[config.mk]
export PLATFORM = ihp-sg13g2
export DESIGN_NAME = instr_fetch_ctrl_flat
export DESIGN_NICKNAME = d
export VERILOG_FILES = /design/src/rtl/instr_fetch_ctrl_if.sv /design/src/rtl/instr_fetch_ctrl.sv /design/src/flat_wrapper.sv
export SDC_FILE = /design/constraint.sdc
export NUM_CORES = 1
export LEC_CHECK = 0
export BUFFER_PORTS_ARGS = -buffer_cell sg13g2_buf_4
export CAP_MARGIN = 20
export CORE_MARGIN = 20
export CORE_UTILIZATION = 53
export CTS_BUF_LIST = sg13g2_buf_16
export CTS_CLUSTER_DIAMETER = 60
export DETAILED_ROUTE_END_ITERATION = 8
export HOLD_SLACK_MARGIN = 0.15
export PLACE_DENSITY_LB_ADDON = 0.25
export RECOVER_POWER = 50
export SLEW_MARGIN = 20
export SYNTH_ARGS = -nofsm -noshare
export SYNTH_HDL_FRONTEND = slang
export SYNTH_SLANG_ARGS = --single-unit
export TNS_END_PERCENT = 30
[constraint.sdc]
create_clock -name clk -period 2.05 [get_ports clk]
set_input_delay 0.1025 -clock clk [delete_from_list [all_inputs] [get_ports clk]]
set_output_delay 0.1025 -clock clk [all_outputs]
set_load 0.01 [all_outputs]
[src/rtl/instr_fetch_ctrl_if.sv]
// Signal bundle between instr_fetch_ctrl and its environment: program load
// stream, instruction memory ports and fetched-instruction outputs.
interface instr_fetch_ctrl_if #(
  parameter int unsigned N_WORDS = 32,
  parameter int unsigned WIDTH   = 32
);
  localparam int unsigned IDX_W = (N_WORDS > 1) ? $clog2(N_WORDS) : 1;

  logic             load_start;
  logic             load_valid;
  logic [WIDTH-1:0] load_data;
  logic             load_last;
  logic             load_ready;
  logic             imem_we;
  logic [IDX_W-1:0] imem_waddr;
  logic [WIDTH-1:0] imem_wdata;
  logic [IDX_W-1:0] imem_raddr;
  logic [WIDTH-1:0] imem_rdata;
  logic             stall;
  logic             redirect;
  logic [WIDTH-1:0] redirect_pc;
  logic [WIDTH-1:0] pc;
  logic [WIDTH-1:0] instr;
  logic             instr_valid;
  logic             fault;

  modport master (
    output load_start, load_valid, load_data, load_last, imem_rdata,
           stall, redirect, redirect_pc,
    input  load_ready, imem_we, imem_waddr, imem_wdata, imem_raddr,
           pc, instr, instr_valid, fault
  );

  modport slave (
    input  load_start, load_valid, load_data, load_last, imem_rdata,
           stall, redirect, redirect_pc,
    output load_ready, imem_we, imem_waddr, imem_wdata, imem_raddr,
           pc, instr, instr_valid, fault
  );
endinterface

[src/rtl/instr_fetch_ctrl.sv]
// Instruction fetch controller: loads a program into instruction memory,
// then fetches sequentially with stall/redirect and sticky range faults.
module instr_fetch_ctrl #(
  parameter int unsigned      N_WORDS = 32,
  parameter int unsigned      WIDTH   = 32,
  parameter logic [WIDTH-1:0] BASE    = 32'h0040_0000
) (
  input  logic              clk,
  input  logic              rst_n,
  instr_fetch_ctrl_if.slave bus
);
  localparam int unsigned      IDX_W    = (N_WORDS > 1) ? $clog2(N_WORDS) : 1;
  localparam logic [WIDTH-1:0] SPAN     = WIDTH'(4 * N_WORDS);
  localparam logic [IDX_W-1:0] LAST_IDX = IDX_W'(N_WORDS - 1);

  typedef enum logic [1:0] {
    IDLE  = 2'd0,
    LOAD  = 2'd1,
    RUN   = 2'd2,
    FAULT = 2'd3
  } state_e;

  state_e           state_q, state_d;
  logic [IDX_W-1:0] wptr_q, wptr_d;
  logic [WIDTH-1:0] fetch_pc_q, fetch_pc_d;
  logic [WIDTH-1:0] pc_q, pc_d;
  logic [WIDTH-1:0] instr_q, instr_d;
  logic             instr_valid_q, instr_valid_d;
  logic             fault_q, fault_d;
  logic [WIDTH-1:0] offset_s;
  logic             legal_s;
  logic             accept_s;

  // The offset comparison alone also rejects addresses below BASE via wrap,
  // but the explicit lower bound keeps the intent readable.
  assign offset_s = fetch_pc_q - BASE;
  assign legal_s  = (fetch_pc_q >= BASE) && (offset_s < SPAN) && (fetch_pc_q[1:0] == 2'b00);
  assign accept_s = (state_q == LOAD) && bus.load_valid;

  assign bus.load_ready  = (state_q == LOAD);
  assign bus.imem_we     = accept_s;
  assign bus.imem_waddr  = wptr_q;
  assign bus.imem_wdata  = bus.load_data;
  assign bus.imem_raddr  = IDX_W'(offset_s >> 2);
  assign bus.pc          = pc_q;
  assign bus.instr       = instr_q;
  assign bus.instr_valid = instr_valid_q;
  assign bus.fault       = fault_q;

  // State and datapath registers with asynchronous reset.
  always_ff @(posedge clk or negedge rst_n) begin
    if (!rst_n) begin
      state_q       <= IDLE;
      wptr_q        <= {IDX_W{1'b0}};
      fetch_pc_q    <= BASE;
      pc_q          <= {WIDTH{1'b0}};
      instr_q       <= {WIDTH{1'b0}};
      instr_valid_q <= 1'b0;
      fault_q       <= 1'b0;
    end else begin
      state_q       <= state_d;
      wptr_q        <= wptr_d;
      fetch_pc_q    <= fetch_pc_d;
      pc_q          <= pc_d;
      instr_q       <= instr_d;
      instr_valid_q <= instr_valid_d;
      fault_q       <= fault_d;
    end
  end

  // Next-state logic; in RUN the priority is load_start > redirect > stall > fetch.
  always_comb begin
    state_d       = state_q;
    wptr_d        = wptr_q;
    fetch_pc_d    = fetch_pc_q;
    pc_d          = pc_q;
    instr_d       = instr_q;
    instr_valid_d = instr_valid_q;
    fault_d       = fault_q;
    case (state_q)
      IDLE: begin
        if (bus.load_start) begin
          state_d = LOAD;
          wptr_d  = {IDX_W{1'b0}};
        end else begin
          state_d = IDLE;
        end
      end
      LOAD: begin
        if (accept_s) begin
          wptr_d = wptr_q + IDX_W'(1);
          if (bus.load_last || (wptr_q == LAST_IDX)) begin
            state_d    = RUN;
            fetch_pc_d = BASE;
          end else begin
            state_d = LOAD;
          end
        end else begin
          state_d = LOAD;
        end
      end
      RUN: begin
        if (bus.load_start) begin
          state_d       = LOAD;
          wptr_d        = {IDX_W{1'b0}};
          instr_valid_d = 1'b0;
        end else if (bus.redirect) begin
          fetch_pc_d    = bus.redirect_pc;
          instr_valid_d = 1'b0;
        end else if (bus.stall) begin
          state_d = RUN;
        end else if (legal_s) begin
          instr_d       = bus.imem_rdata;
          pc_d          = fetch_pc_q;
          instr_valid_d = 1'b1;
          fetch_pc_d    = fetch_pc_q + WIDTH'(4);
        end else begin
          state_d       = FAULT;
          instr_valid_d = 1'b0;
          fault_d       = 1'b1;
          pc_d          = fetch_pc_q;
        end
      end
      FAULT: begin
        if (bus.load_start) begin
          state_d = LOAD;
          wptr_d  = {IDX_W{1'b0}};
          fault_d = 1'b0;
        end else begin
          state_d = FAULT;
        end
      end
      default: begin
        state_d = IDLE;
      end
    endcase
  end
endmodule

[src/flat_wrapper.sv]
// flat-port wrapper written by rule: the top's interface ports become plain ports
module instr_fetch_ctrl_flat 
#(
  parameter int unsigned      N_WORDS = 32,
  parameter int unsigned      WIDTH   = 32,
  parameter logic [WIDTH-1:0] BASE    = 32'h0040_0000
)
  (clk, rst_n, bus_load_start, bus_load_valid, bus_load_data, bus_load_last, bus_imem_rdata, bus_stall, bus_redirect, bus_redirect_pc, bus_load_ready, bus_imem_we, bus_imem_waddr, bus_imem_wdata, bus_imem_raddr, bus_pc, bus_instr, bus_instr_valid, bus_fault);
  instr_fetch_ctrl_if #(.N_WORDS(N_WORDS), .WIDTH(WIDTH)) bus_i ();
  input  logic clk;
  input  logic rst_n;
  input wire logic [$bits(bus_i.load_start)-1:0] bus_load_start;
  input wire logic [$bits(bus_i.load_valid)-1:0] bus_load_valid;
  input wire logic [$bits(bus_i.load_data)-1:0] bus_load_data;
  input wire logic [$bits(bus_i.load_last)-1:0] bus_load_last;
  input wire logic [$bits(bus_i.imem_rdata)-1:0] bus_imem_rdata;
  input wire logic [$bits(bus_i.stall)-1:0] bus_stall;
  input wire logic [$bits(bus_i.redirect)-1:0] bus_redirect;
  input wire logic [$bits(bus_i.redirect_pc)-1:0] bus_redirect_pc;
  output wire logic [$bits(bus_i.load_ready)-1:0] bus_load_ready;
  output wire logic [$bits(bus_i.imem_we)-1:0] bus_imem_we;
  output wire logic [$bits(bus_i.imem_waddr)-1:0] bus_imem_waddr;
  output wire logic [$bits(bus_i.imem_wdata)-1:0] bus_imem_wdata;
  output wire logic [$bits(bus_i.imem_raddr)-1:0] bus_imem_raddr;
  output wire logic [$bits(bus_i.pc)-1:0] bus_pc;
  output wire logic [$bits(bus_i.instr)-1:0] bus_instr;
  output wire logic [$bits(bus_i.instr_valid)-1:0] bus_instr_valid;
  output wire logic [$bits(bus_i.fault)-1:0] bus_fault;
  assign bus_i.load_start = bus_load_start;
  assign bus_i.load_valid = bus_load_valid;
  assign bus_i.load_data = bus_load_data;
  assign bus_i.load_last = bus_load_last;
  assign bus_i.imem_rdata = bus_imem_rdata;
  assign bus_i.stall = bus_stall;
  assign bus_i.redirect = bus_redirect;
  assign bus_i.redirect_pc = bus_redirect_pc;
  assign bus_load_ready = bus_i.load_ready;
  assign bus_imem_we = bus_i.imem_we;
  assign bus_imem_waddr = bus_i.imem_waddr;
  assign bus_imem_wdata = bus_i.imem_wdata;
  assign bus_imem_raddr = bus_i.imem_raddr;
  assign bus_pc = bus_i.pc;
  assign bus_instr = bus_i.instr;
  assign bus_instr_valid = bus_i.instr_valid;
  assign bus_fault = bus_i.fault;
  instr_fetch_ctrl #(.N_WORDS(N_WORDS), .WIDTH(WIDTH), .BASE(BASE)) u_core (.clk(clk), .rst_n(rst_n), .bus(bus_i));
endmodule
[ihp-sg13g2_excerpts/config.mk]
# From ihp-sg13g2/config.mk (excerpt)
# A value set with ?= is a default, which the design's own settings replace.
export DONT_USE_CELLS += \
sg13g2_lgcp_1 \
sg13g2_sighold \
sg13g2_slgcp_1 \
sg13g2_dfrbp_2
export IO_PLACER_V ?= Metal2
export IO_PLACER_H ?= Metal3
export CORE_MARGIN ?= 17.5
export PLACE_DENSITY ?= 0.65
export MIN_ROUTING_LAYER    ?= Metal2
export MAX_ROUTING_LAYER    ?= Metal5
[ihp-sg13g2_excerpts/tech.lef]
# From ihp-sg13g2/lef/sg13g2_tech.lef (excerpt)
LAYER Metal1
  TYPE ROUTING ;
  DIRECTION HORIZONTAL ;
  PITCH 0.42 ;
  WIDTH 0.16 ;
END Metal1
LAYER Metal2
  TYPE ROUTING ;
  DIRECTION VERTICAL ;
  PITCH 0.48 ;
  WIDTH 0.20 ;
END Metal2
LAYER Metal3
  TYPE ROUTING ;
  DIRECTION HORIZONTAL ;
  PITCH 0.42 ;
  WIDTH 0.20 ;
END Metal3
LAYER Metal4
  TYPE ROUTING ;
  DIRECTION VERTICAL ;
  PITCH 0.48 ;
  WIDTH 0.20 ;
END Metal4
LAYER Metal5
  TYPE ROUTING ;
  DIRECTION HORIZONTAL ;
  PITCH 0.42 ;
  WIDTH 0.20 ;
END Metal5
# From ihp-sg13g2/lef/sg13g2_stdcell.lef (excerpt)
SITE CoreSite
  CLASS CORE ;
  SIZE 0.48 BY 3.78 ;
END CoreSite
[ihp-sg13g2_excerpts/setRC.tcl]
# From ihp-sg13g2/setRC.tcl (excerpt)
# Resistance in kohm and capacitance in pF, per um of wire. Final timing uses extracted values instead.
set_layer_rc -layer Metal2 -resistance 2.53519E-03 -capacitance 1.69121E-04
set_layer_rc -layer Metal3 -resistance 1.54329E-03 -capacitance 1.82832E-04
set_layer_rc -layer Metal4 -resistance 6.31424E-04 -capacitance 1.66454E-04
set_layer_rc -layer Metal5 -resistance 6.84051E-04 -capacitance 8.57431E-05
set_wire_rc -signal -resistance 2.07259E-03 -capacitance 1.73072E-04
set_wire_rc -clock -resistance 2.48603E-03 -capacitance 1.44812E-04
[ihp-sg13g2_excerpts/cells.lib]
/* Excerpt of the cell library that the flow read, with its values unchanged. Cells: for some kinds
   of gate, the type with the most instances after synthesis of run 1. Some cells of the worst setup
   path after layout of run 1 are included. Some of that path's arcs have their delay table, in
   full. Other cells, attributes and tables are omitted. */
/* ihp-sg13g2/lib/sg13g2_stdcell_typ_1p20V_25C.lib */
library (sg13g2_stdcell_typ_1p20V_25C) {
  delay_model : table_lookup;
  capacitive_load_unit (1,pf);
  leakage_power_unit : "1pW";
  time_unit : "1ns";
  voltage_unit : "1V";
  nom_temperature : 25;
  nom_voltage : 1.2;
  operating_conditions (sg13g2_stdcell_typ_1p20V_25C) {
    process : 1;
    temperature : 25;
    voltage : 1.2;
  }
  lu_table_template (TIMING_DELAY_7x7ds1) {
    variable_1 : input_net_transition;
    variable_2 : total_output_net_capacitance;
  }
  cell (sg13g2_and2_1) {
    area : 9.072;
    pin (X) {
      direction : "output";
      function : "(A*B)";
      max_capacitance : 0.3;
      timing () {
        related_pin : "B";
        timing_sense : positive_unate;
        timing_type : combinational;
        cell_rise (TIMING_DELAY_7x7ds1) {
          index_1 ("0.0186, 0.0966, 0.174, 0.3294, 0.6408, 1.263, 2.5074");
          index_2 ("0.001, 0.0234, 0.039, 0.0648, 0.108, 0.18, 0.3");
          values ( \
            "0.0708644, 0.139707, 0.183297, 0.254913, 0.374553, 0.573992, 0.906072", \
            "0.101782, 0.171414, 0.21506, 0.286705, 0.406499, 0.60576, 0.938076", \
            "0.12286, 0.19369, 0.237393, 0.309169, 0.428788, 0.628273, 0.960245", \
            "0.153264, 0.226618, 0.270243, 0.341977, 0.461873, 0.661303, 0.993491", \
            "0.194895, 0.275986, 0.319144, 0.390797, 0.510158, 0.709518, 1.04161", \
            "0.249501, 0.343695, 0.388548, 0.460117, 0.57928, 0.778562, 1.11102", \
            "0.321032, 0.436225, 0.485923, 0.559083, 0.679413, 0.879465, 1.2122" \
          );
        }
      }
    }
    pin (A) {
      direction : "input";
      capacitance : 0.00254256;
    }
    pin (B) {
      direction : "input";
      capacitance : 0.00253612;
    }
  }
  cell (sg13g2_buf_1) {
    area : 7.2576;
    cell_leakage_power : 110.317;
    pin (X) {
      direction : "output";
      function : "A";
      max_capacitance : 0.3;
    }
    pin (A) {
      direction : "input";
      capacitance : 0.00226339;
    }
  }
  cell (sg13g2_dfrbpq_1) {
    area : 48.9888;
    cell_leakage_power : 510.516;
    pin (Q) {
      direction : "output";
      function : "IQ";
      max_capacitance : 0.3;
    }
    pin (CLK) {
      direction : "input";
      capacitance : 0.00276968;
    }
    pin (D) {
      direction : "input";
      capacitance : 0.00141962;
    }
    pin (RESET_B) {
      direction : "input";
      capacitance : 0.00508666;
    }
    ff (IQ,IQN) {
      clear : "RESET_B'";
      clocked_on : "CLK";
      next_state : "D";
    }
  }
  cell (sg13g2_mux2_1) {
    area : 18.144;
    cell_leakage_power : 246.339;
    pin (X) {
      direction : "output";
      function : "(!S*A0)+(S*A1)";
      max_capacitance : 0.3;
    }
    pin (A0) {
      direction : "input";
      capacitance : 0.00278055;
    }
    pin (A1) {
      direction : "input";
      capacitance : 0.00288461;
    }
    pin (S) {
      direction : "input";
      capacitance : 0.00505031;
    }
  }
  cell (sg13g2_nand2_1) {
    area : 7.2576;
    cell_leakage_power : 81.2456;
    pin (Y) {
      direction : "output";
      function : "!(A*B)";
      max_capacitance : 0.3;
    }
    pin (A) {
      direction : "input";
      capacitance : 0.00288593;
    }
    pin (B) {
      direction : "input";
      capacitance : 0.00297812;
    }
  }
  cell (sg13g2_nand2b_1) {
    area : 9.072;
    pin (Y) {
      direction : "output";
      function : "!(!A_N*B)";
      max_capacitance : 0.3;
      timing () {
        related_pin : "B";
        timing_sense : negative_unate;
        timing_type : combinational;
        cell_fall (TIMING_DELAY_7x7ds1) {
          index_1 ("0.0186, 0.0966, 0.174, 0.3294, 0.6408, 1.263, 2.5074");
          index_2 ("0.001, 0.0234, 0.039, 0.0648, 0.108, 0.18, 0.3");
          values ( \
            "0.0378554, 0.132506, 0.196462, 0.302053, 0.478916, 0.773413, 1.26427", \
            "0.0611691, 0.167966, 0.232847, 0.338875, 0.515902, 0.81089, 1.30158", \
            "0.0754259, 0.198831, 0.266945, 0.37446, 0.551809, 0.846785, 1.33795", \
            "0.0940075, 0.24977, 0.326231, 0.441276, 0.622631, 0.918241, 1.40941", \
            "0.118875, 0.329258, 0.423382, 0.556032, 0.754215, 1.0608, 1.55492", \
            "0.15409, 0.447406, 0.570418, 0.737968, 0.97323, 1.31611, 1.83709", \
            "0.205912, 0.609021, 0.783527, 1.00924, 1.31097, 1.72908, 2.32408" \
          );
        }
      }
    }
    pin (A_N) {
      direction : "input";
      capacitance : 0.00224218;
    }
    pin (B) {
      direction : "input";
      capacitance : 0.00302537;
    }
  }
  cell (sg13g2_o21ai_1) {
    area : 9.072;
    cell_leakage_power : 126.64;
    pin (Y) {
      direction : "output";
      function : "!((A1+A2)*B1)";
      max_capacitance : 0.3;
    }
    pin (A1) {
      direction : "input";
      capacitance : 0.00337155;
    }
    pin (A2) {
      direction : "input";
      capacitance : 0.0033406;
    }
    pin (B1) {
      direction : "input";
      capacitance : 0.00320963;
    }
  }
}
* Use of the excerpt's cells after synthesis of run 1 *
instances and area
  library cell      number  area (µm²)
  dfrbpq_1          105     5,143.8
  mux2_1            64      1,161.2
  buf_1             46      333.8
  nand2_1           31      225.0
  o21ai_1           27      244.9
  and2_1            10      90.7
  nand2b_1          7       63.5
  other types (29)  137     1,487.3
  total             427     8,750.4

* Worst setup path after layout of run 1, arc by arc *
Extracted parasitics: loads include the wires, and delays are computed at the effective capacitance, not at the whole load.

start of the path
  path kind = register to register
  launch clock arrival = 0.2079 ns

arc by arc
  library cell  arc     edge in and out  wire delay to the input (ns)  input slew (ns)  fanout  load (pF)  cell delay (ns)
  dfrbpq_1      CLK->Q  rise->rise       0.0000                        0.0257           5       0.0167     0.2055
  nor2b_2       B_N->Y  rise->rise       0.0000                        0.0758           5       0.0225     0.1700
  nand2b_1      B->Y    rise->fall       0.0002                        0.1127           4       0.0171     0.1433
  nor3_2        C->Y    fall->rise       0.0000                        0.1170           7       0.0362     0.2401
  and2_1        B->X    rise->rise       0.0005                        0.2587           8       0.0614     0.3164
  buf_8         A->X    rise->rise       0.0020                        0.2551           8       0.0469     0.1559
  buf_2         A->X    rise->rise       0.0006                        0.0450           8       0.0590     0.1561
  mux2_1        S->X    rise->fall       0.0003                        0.1266           1       0.0055     0.1936

end of the path
  arrival = 1.7925 ns
  data required time = 2.1460 ns
  path slack = 0.3535 ns

==> impl_metrics.py, run 1 <==
metrics = {
    "status": {
        "outcome": "finished with violations",
        "violations": "max-fanout violations",
    },
    "logic_synthesis": {
        "syn_area_um2": 8750,
        "syn-num-nets": 530,
        "synth_top_cells_by_area": "dfrbpq_1 59%, mux2_1 13%, buf_1 3.8%",
        "synth_compound_gate_area_share_pct": 7.40,
        "synth_comb_area_leader": "multiplexers",
        "synth_seq_cells": 105,
        "synth_cells": 427,
        "synth-simple-area-share_pct": 11.8,
        "synth_ff_type": "dfrbpq_1",
        "synth_top_area_share_pct": 58.8,
        "yosysTopAreaCell": "dfrbpq_1",
        "synth_cell_types": 36,
        "synth-xor-area-share_pct": 0.498,
        "synthMuxAreaShare_pct": 13.5,
        "syn_area_per_cell_um2": 20.5,
        "yosysWarningCount": 1,
        "ys_seq_area_share_pct": 58.8,
    },
    "setup_path": {
        "worst_path_max_delay_cell": "and2_1",
        "worstReg2RegStart": "u_core.state_q[1]",
        "cp.depth": 7,
        "startpoint_type": "flip-flop",
        "crit_path_end_kind": "flip-flop",
        "rr_endpoint": "u_core.bus.instr[7]",
        "crit_path_cell_trace": "nor2b_2 > nand2b_1 > nor3_2 > and2_1 > buf_8 > buf_2 > mux2_1",
        "worstSetupPathType": "reg2reg",
        "required_ns": 2.15,
        "crit_path_end": "u_core.bus.instr[7]",
        "ff2ff_path_depth": 7,
        "r2r_slack_ns": 0.35,
        "crit_start": "u_core.state_q[1]",
        "crit_arrival_ns": 1.79,
        "critical_path.top_delay_family": "simple AND/OR/NAND/NOR gates",
        "path_max_fanout": 8,
        "critical_path_buf_inv_count": 2,
        "cp_slowest_stage_delay_ns": 0.32,
    },
    "floorplanning": {
        "die-width_um": 168,
        "ios": 213,
        "tapCellCount": 0,
        "start_util_pct": 54.7,
        "design.core.area_um2": 16000,
        "dieArea_um2": 28400,
        "row_count": 33,
        "die_y_um": 168,
    },
    "route": {
        "wire_per_inst_um": 30.6,
        "metal4WireLength_um": 346,
        "viasPerCell": 6.01,
        "drc": 0,
        "metal2Wirelength_um": 10500,
        "dr_wl_metal3_um": 8950,
        "drt_iter0_drc": 196,
        "wirelength_um": 19800,
        "postRouteAntennaNets": 0,
        "drtPass1Iterations": 4,
        "vias": 3892,
    },
    "clock_network": {
        "post_cts.repair.setup_buffers": 0,
        "clockBufferDepth": 2,
        "ctsResizeCount": 0,
        "numCtsBuffers": 17,
        "htreeDepth": 4,
        "clock_latency_ns": 0.22,
        "clkTransAtPathRegs_ns": 0.03,
        "cts_tree": "done",
        "clkSinkCount": 105,
        "clock-root-buffer": "buf_16",
    },
    "power_and_ir_drop": {
        "seq_power_share_pct": 56.0,
        "p_switching_mw": 1.06,
        "intPower_mw": 4.81,
        "finalPower_mw": 5.87,
        "p_clk_share_pct": 30.6,
        "swShare_pct": 18.1,
        "leakage_nw": 357,
        "p_comb_share_pct": 13.5,
        "power.density_nw_per_um2": 481,
        "ir_drop_mv": 13.9,
    },
    "final_layout": {
        "regArea_um2": 5140,
        "diodes": 0,
        "multi_input_area_um2": 2910,
        "fin_util_pct": 76.4,
        "area_growth_syn_to_layout_pct": 39.5,
        "drive_above_1_share_pct": 15.6,
        "n_fill_cell": 577,
        "stdcell_area_um2": 12200,
        "finalNetCount": 746,
    },
    "sta": {
        "rsz0062_at_grt": "false",
        "fanout_violations": 1,
        "slew_headroom_pct": 87.5,
        "worstMarginPinSlew_ns": 0.313,
        "hold_viol_final": 0,
        "fmax_mhz": 589,
        "finalCritPeriodShare_pct": 82.8,
        "finalCriticalPeriod_ns": 1.70,
        "setup_violations": 0,
        "drv_slew": 0,
        "tns_ns": 0,
        "fin_skew_ns": 0.00854,
    },
    "placement": {
        "placed_area_um2": 10700,
        "dp_hpwl_um": 14100,
        "io_buffer_count": 148,
        "place_congestion": 0.547,
    },
    "min_path": {
        "min_path_type": "in2reg",
    },
    "global_routing": {
        "grt_use_total_pct": 9.47,
        "grt_pass1_wl_um": 30300,
        "grt_pass1_vias": 4182,
        "grt_max_degree": 17,
        "antenna_found_initial": 0,
        "gr-total-overflow": 0,
    },
    "flow_run": {
        "drv_cap": 0,
    },
}
==> routing by layer <==
metal	track usage [%]	share of wire (%)
Metal2	24.3	53
Metal3	14.7	45
Metal4	0.0806	1.7
Metal5	0	0.030
==> power by group through the flow <==
| stage | Sequential [mW] | Combinational (mW) | Clock [mW] |
|---|---|---|---|
| final | 3.28 | 0.790 | 1.79 |
| after global routing | 3.31 | 0.854 | 1.88 |
| after global placement | 3.32 | 0.777 | 0 |
| after floorplan | 3.33 | 0.317 | 0 |
| after CTS | 3.30 | 0.879 | 1.82 |
| after detailed placement | 3.32 | 0.793 | 0 |
==> layout by cell type, fill, tap and decap left out, types with 10 or more instances in the layout <==
| master | netlist | layout |
|---|---|---|
| nor2_1 | 13 | 13 |
| mux2_1 | 64 | 64 |
| dlygate4sd3_1 | 0 | 65 |
| dlygate4sd2_1 | 0 | 33 |
| nand2_1 | 31 | 31 |
| a22oi_1 | 13 | 13 |
| and2_1 | 10 | 10 |
| buf_4 | 3 | 71 |
| buf_16 | 1 | 17 |
| buf_1 | 46 | 83 |
| inv_1 | 26 | 33 |
| a21oi_1 | 15 | 15 |
| o21ai_1 | 27 | 27 |
| dfrbpq_1 | 105 | 105 |
==> worst min-delay path by stage <==
| stage | endpoint | depth (start not counted) | from | slack, ns |
|---|---|---|---|---|
| after floorplan | u_core.bus.fault | 1 | bus_load_start | 0.17 |
| after global placement | bus_imem_wdata[0] | 0 | bus_load_data[0] | 0.21 |
| after detailed placement | bus_imem_wdata[0] | 0 | bus_load_data[0] | 0.21 |
| after CTS | u_core.fetch_pc_q[10] | 3 | bus_redirect_pc[10] | 0.15 |
| after global routing | u_core.fetch_pc_q[10] | 3 | bus_redirect_pc[10] | 0.17 |
| final | u_core.fetch_pc_q[10] | 3 | bus_redirect_pc[10] | 0.16 |
==> worst reg2reg max path: stages, from the launching register on <==
cell and delay, ns:
dfrbpq_1 0.21, nor2b_2 0.17, nand2b_1 0.14, nor3_2 0.24, and2_1 0.32, buf_8 0.16
buf_2 0.16, mux2_1 0.19
==> stage by stage <==
step	cells	hold slack [ns]	worst slack, ns
2_1_floorplan	427	0.171	0.769
3_3_place_gp	559	0.205	0.463
3_5_place_dp	559	0.205	0.378
4_1_cts	648	0.153	0.376
5_1_grt	648	0.174	0.217
6_report	648	0.162	0.353
==> sequential cells by signal (all words and copies together) (netlist names) <==
name and count:
u_core.state_q 2, u_core.bus.instr_valid 1, u_core.bus.pc 32, u_core.bus.fault 1, u_core.fetch_pc_q 32, u_core.bus.instr 32
u_core.bus.imem_waddr 5
==> final cells by class <==
type / instances / area share [%]
Sequential cell: 105 / 42.1
Timing Repair Buffer: 254 / 26.3
Multi-Input combinational cell: 239 / 23.8
Clock buffer: 17 / 6.32
Inverter: 26 / 1.16
Clock inverter: 7 / 0.312
==> synthesized netlist by cell type, types with 6 or more instances <==
cell	count
and2_1	10
a21oi_1	15
o21ai_1	27
a22oi_1	13
nor3_1	9
inv_1	26
buf_1	46
nor4_1	6
nand2b_1	7
nor2_1	13
nand2_1	31
dfrbpq_1	105
mux2_1	64
==> cell families after synthesis <==
kind of cell              Yosys count
muxes                              65
AOI/OAI and AO/OA                  64
DFF                               105
buffers and inverters              83
xor gates and xnor gates            3
and+or+nand+nor                   107
==> what timing repair did <==
action,in CTS,in global routing
hold buffers,65,0
endpoints found under the hold margin,67,0
endpoints found under the setup margin,0,0
(Power assumes the default switching activity.)
==> inputs of run 2 (changes only) <==
--- a/config.mk
+++ b/config.mk
@@ -8,7 +8,7 @@
 export BUFFER_PORTS_ARGS = -buffer_cell sg13g2_buf_4
 export CAP_MARGIN = 20
 export CORE_MARGIN = 20
-export CORE_UTILIZATION = 53
+export CORE_UTILIZATION = 50
 export CTS_BUF_LIST = sg13g2_buf_16
 export CTS_CLUSTER_DIAMETER = 60
 export DETAILED_ROUTE_END_ITERATION = 8
==> constraint.sdc (replaced) <==
create_clock -name clk -period 1.7 [get_ports clk]
set_input_delay 0.085 -clock clk [delete_from_list [all_inputs] [get_ports clk]]
set_output_delay 0.085 -clock clk [all_outputs]
set_load 0.01 [all_outputs]
==> impl_metrics.py, run 2 (synthesis gave the netlist of run 1 again) <==
metrics = {
    "placement": {
        "dp_hpwl_um": 14700,
        "placed_area_um2": 10700,
        "place_congestion": 0.539,
        "io_buffer_count": 148,
    },
    "sta": {
        "fmax_mhz": 644,
        "fanout_violations": 1,
        "rsz0062_at_grt": "false",
        "slew_headroom_pct": 89.0,
        "setup_violations": 0,
        "drv_slew": 0,
        "finalCritPeriodShare_pct": 91.3,
        "hold_viol_final": 0,
        "tns_ns": 0,
        "fin_skew_ns": 0.00490,
        "finalCriticalPeriod_ns": 1.55,
        "worstMarginPinSlew_ns": 0.275,
    },
    "final_layout": {
        "area_growth_syn_to_layout_pct": 40.2,
        "fin_util_pct": 72.3,
        "layout_common_cells": "105 x dfrbpq_1, 88 x buf_1, 71 x buf_4",
        "drive_above_1_share_pct": 16.1,
        "finalNetCount": 751,
        "diodes": 0,
        "stdcell_area_um2": 12300,
        "layout_commonest_cell": "dfrbpq_1",
    },
    "setup_path": {
        "path_max_fanout": 8,
        "crit_arrival_ns": 1.63,
        "worstSetupPathType": "reg2reg",
        "required_ns": 1.78,
        "startpoint_type": "flip-flop",
        "crit_path_end_kind": "flip-flop",
    },
    "floorplanning": {
        "tapCellCount": 0,
        "row_count": 34,
        "ios": 213,
        "die_y_um": 172,
        "die-width_um": 172,
        "start_util_pct": 51.6,
        "dieArea_um2": 29700,
        "design.core.area_um2": 17000,
    },
    "global_routing": {
        "use_metal3_pct": 14.4,
        "use_metal4_pct": 0.280,
        "grt_max_degree": 17,
        "grt_use_total_pct": 9.38,
        "gr-total-overflow": 0,
        "grt_pass1_wl_um": 30600,
        "grt_pass1_vias": 4159,
        "metal2_usage_pct": 23.9,
        "grt_busiest_layer": "Metal2",
        "antenna_found_initial": 0,
    },
    "power_and_ir_drop": {
        "ir_drop_mv": 5.24,
        "power.density_nw_per_um2": 579,
        "leakage_nw": 416,
    },
    "flow_run": {
        "drv_cap": 0,
    },
    "route": {
        "dr_wl_metal3_um": 9150,
        "viasPerCell": 6.00,
        "vias": 3921,
        "wire_per_inst_um": 31.1,
        "drc": 0,
        "drtPass1Iterations": 6,
        "wirelength_um": 20300,
        "drt_iter0_drc": 211,
        "postRouteAntennaNets": 0,
        "metal4WireLength_um": 567,
        "metal2Wirelength_um": 10500,
    },
    "clock_network": {
        "htreeDepth": 4,
        "clock_latency_ns": 0.21,
        "cts_tree": "done",
        "clkSinkCount": 105,
        "clkTransAtPathRegs_ns": 0.03,
        "clock-root-buffer": "buf_16",
        "clockBufferDepth": 2,
        "numCtsBuffers": 17,
        "ctsResizeCount": 0,
    },
    "status": {
        "outcome": "finished with violations",
        "violations": "max-fanout violations",
    },
    "min_path": {
        "min_path_type": "in2out",
    },
}
## run 2: cell types whose count changed in the layout (fill, tap and decap cells not counted)
| cell | change |
|---|---|
| dlygate4sd2_1 | -6 |
| buf_1 | +5 |
| buf_8 | +3 |
| dlygate4sd3_1 | +2 |
| buf_2 | +1 |
## run 2: area by class of cell
type                            count  area (um2)
Sequential cell                   105        5140
Fill cell                         665        4700
Timing Repair Buffer              259        3270
Multi-Input combinational cell    239        2910
Clock buffer                       17         771
Inverter                           26         142
Clock inverter                      7        38.1
## run 2: what timing repair did
item	4_1_cts	5_1_grt
setup buffers	0	1
hold buffers	67	0
endpoints found under the setup margin	0	2
endpoints found under the hold margin	69	0
## run 2: final timing paths
kind                                       from                    end  slack (ns)  cells after the start
hold reg to reg               u_core.bus.pc[18]      u_core.bus.pc[18]        0.31                      1
setup reg to reg           u_core.fetch_pc_q[9]  u_core.fetch_pc_q[13]        0.15                      7
min in group asynchronous                 rst_n  u_core.fetch_pc_q[23]        0.57                      2
setup / recovery           u_core.fetch_pc_q[9]  u_core.fetch_pc_q[13]        0.15                      7
hold / removal                bus_load_data[25]     bus_imem_wdata[25]        0.17                      0
max in group asynchronous                 rst_n   u_core.bus.instr[19]        0.44                      5
## run 2: metal layers
metal   vias to the layer above  share of wire, %
Metal5                        -              0.11
Metal4                        2               2.8
Metal3                      105                45
Metal2                     1828                52
Metal1                     1986                 -
## run 2: critical path, cell delays in order, from the launching register on
cell      delay (ns)
dfrbpq_1        0.23
nor4_2          0.17
nand4_1         0.20
buf_1           0.15
o21ai_1         0.12
buf_1           0.20
nand2_1         0.20
o21ai_1         0.14
## run 2: stage by stage
stage          hold slack (ns)  setup slack [ns]  std cells  power (mW)
2_1_floorplan            0.154             0.419        427        4.39
3_3_place_gp             0.170             0.177        561        4.94
3_5_place_dp             0.170             0.125        561        4.97
4_1_cts                  0.170             0.102        652        7.25
5_1_grt                  0.170           0.00478        653        7.31
6_report                 0.170             0.147        653        7.10
## run 2: report_power, final
| group | switching, mW | internal (mW) | total, mW |
|---|---|---|---|
| Combinational | 0.427 | 0.536 | 0.963 |
| Sequential | 0.160 | 3.81 | 3.97 |
| Clock | 0.714 | 1.46 | 2.17 |
| Total | 1.30 | 5.80 | 7.10 |
==> inputs of run 3 (changes only) <==
--- a/config.mk
+++ b/config.mk
@@ -5,6 +5,7 @@
 export SDC_FILE = /design/constraint.sdc
 export NUM_CORES = 1
 export LEC_CHECK = 0
+export ABC_AREA = 1
 export BUFFER_PORTS_ARGS = -buffer_cell sg13g2_buf_4
 export CAP_MARGIN = 20
 export CORE_MARGIN = 20
==> impl_metrics.py, run 3 <==
metrics = {
    "status": {
        "outcome": "finished with violations",
        "violations": "max-fanout violations",
    },
    "clock_network": {
        "htreeDepth": 4,
        "clkTransAtPathRegs_ns": 0.03,
        "clockBufferDepth": 2,
        "numCtsBuffers": 17,
        "clock_latency_ns": 0.22,
        "clock-root-buffer": "buf_16",
        "cts_tree": "done",
        "clkSinkCount": 105,
        "post_cts.repair.setup_buffers": 0,
    },
    "route": {
        "viasPerCell": 5.69,
        "drc": 0,
        "drtPass1Iterations": 4,
        "drt_iter0_drc": 228,
        "vias": 4007,
        "wire_per_inst_um": 28.2,
        "postRouteAntennaNets": 0,
        "wirelength_um": 19900,
    },
    "power_and_ir_drop": {
        "finalPower_mw": 8.24,
        "ir_drop_mv": 18.6,
        "power.density_nw_per_um2": 671,
        "leakage_nw": 407,
    },
    "global_routing": {
        "grt_max_degree": 17,
        "gr-total-overflow": 0,
        "use_metal3_pct": 14.1,
        "grt_use_total_pct": 9.21,
        "use_metal4_pct": 0.235,
        "antenna_found_initial": 0,
        "grt_pass1_wl_um": 30100,
        "metal2_usage_pct": 23.7,
        "grt_busiest_layer": "Metal2",
        "grt_pass1_vias": 4186,
    },
    "placement": {
        "place_congestion": 0.540,
        "placed_area_um2": 10700,
        "dp_hpwl_um": 14500,
        "io_buffer_count": 148,
        "dp_cells": 615,
    },
    "sta": {
        "worstMarginPinSlew_ns": 0.400,
        "fin_skew_ns": 0.0183,
        "finalCriticalPeriod_ns": 1.50,
        "finalCritPeriodShare_pct": 88.0,
        "slew_headroom_pct": 84.1,
        "hold_viol_final": 0,
        "fanout_violations": 1,
        "setup_violations": 0,
        "fmax_mhz": 669,
        "drv_slew": 0,
        "rsz0062_at_grt": "false",
        "tns_ns": 0,
    },
    "flow_run": {
        "drv_cap": 0,
    },
    "min_path": {
        "min_path_type": "in2reg",
    },
    "setup_path": {
        "startpoint_type": "flip-flop",
        "crit_path_end_kind": "flip-flop",
        "r2r_slack_ns": 0.20,
        "required_ns": 1.78,
        "crit_arrival_ns": 1.58,
        "worstSetupPathType": "reg2reg",
        "path_max_fanout": 8,
    },
    "logic_synthesis": {
        "synth_ff_type": "dfrbpq_1",
        "syn-num-nets": 580,
        "syn_area_um2": 8690,
        "yosysWarningCount": 1,
        "synth_cell_types": 21,
        "ys_seq_area_share_pct": 59.2,
        "yosysTopAreaCell": "dfrbpq_1",
        "syn_area_per_cell_um2": 18.2,
        "synth_cells": 477,
        "synth_top_area_share_pct": 59.2,
        "yosys-top-cells-count": "105 x dfrbpq_1, 69 x nand2_1, 62 x nor2_1",
        "synth_top_cells_by_area": "dfrbpq_1 59%, mux2_1 11%, nand2_1 5.8%",
        "synth_seq_cells": 105,
        "yosys.cell_count.top_type": "dfrbpq_1",
    },
    "final_layout": {
        "n_fill_cell": 679,
        "layout_common_cells": "105 x dfrbpq_1, 85 x buf_1, 70 x buf_4",
        "finalNetCount": 802,
        "regArea_um2": 5140,
        "layout_commonest_cell": "dfrbpq_1",
        "area_growth_syn_to_layout_pct": 41.3,
        "drive_above_1_share_pct": 13.9,
        "stdcell_area_um2": 12300,
        "fin_util_pct": 72.7,
        "multi_input_area_um2": 2930,
        "diodes": 0,
        "fin_cells": 704,
    },
    "floorplanning": {
        "dieArea_um2": 29500,
        "die_y_um": 172,
        "start_util_pct": 51.4,
        "tapCellCount": 0,
        "row_count": 34,
        "design.core.area_um2": 16900,
        "die-width_um": 172,
        "ios": 213,
    },
}
-- run 3: worst max-delay path, stage by stage, from the launching register on --
cell,delay [ns]
dfrbpq_1,0.19
nor2_1,0.07
nand2_1,0.07
nor2_1,0.09
nand2_1,0.10
nor2_2,0.11
nand2_1,0.11
nor2_1,0.34
buf_8,0.18
nor3_1,0.04
nor2_1,0.07
-- run 3: worst paths after layout --
kind / start / depth (start not counted) / endpoint
worst max-delay path: u_core.fetch_pc_q[26] / 10 / u_core.fetch_pc_q[25]
worst min-delay path: bus_redirect_pc[29] / 4 / u_core.fetch_pc_q[29]
worst max register to register: u_core.fetch_pc_q[26] / 10 / u_core.fetch_pc_q[25]
worst min register to register: u_core.bus.fault / 2 / u_core.bus.fault
max in group asynchronous: rst_n / 5 / u_core.bus.instr[16]
min in group asynchronous: rst_n / 2 / u_core.bus.pc[4]
-- run 3: cell families (layout without fill, tap and decap cells) --
| kind of cell | Yosys count | count (layout) | synth area share, % |
|---|---|---|---|
| mux | 55 | 55 | 11.5 |
| simple gates | 199 | 199 | 18.2 |
| flops | 105 | 105 | 59.2 |
| compound gates | 37 | 37 | 3.99 |
| buf+inv | 81 | 308 | 7.14 |
-- run 3: area by class of cell --
type	count	share of cell area (%)
Inverter	26	1.18
Clock buffer	17	6.28
Timing Repair Buffer	258	26.5
Multi-Input combinational cell	291	23.8
Sequential cell	105	41.9
Clock inverter	7	0.310
-- run 3: metrics by stage --
| step | setup WS [ns] | hold slack [ns] |
|---|---|---|
| 6_report | 0.204 | 0.153 |
| 5_1_grt | 0.0149 | 0.152 |
| 4_1_cts | 0.188 | 0.150 |
| 3_5_place_dp | 0.209 | 0.170 |
| 3_3_place_gp | 0.316 | 0.170 |
| 2_1_floorplan | 0.555 | 0.159 |
-- run 3: timing repair --
action | in CTS | in global routing
hold endpoints to repair | 66 | 0
resized for setup | 0 | 0
hold buffers | 65 | 0
-- run 3: layer usage --
layer   part of all wire [%]  routed length [um]  vias up
Metal5                     0                   0        -
Metal4                   2.3                 463        0
Metal3                    46                9110       95
Metal2                    52               10300     1854
Metal1                     -                   -     2058
-- run 3: power breakdown --
| group | switching (mW) | internal [mW] |
|---|---|---|
| sequential | 0.291 | 4.31 |
| combinational | 0.690 | 0.773 |
| clock | 0.721 | 1.45 |
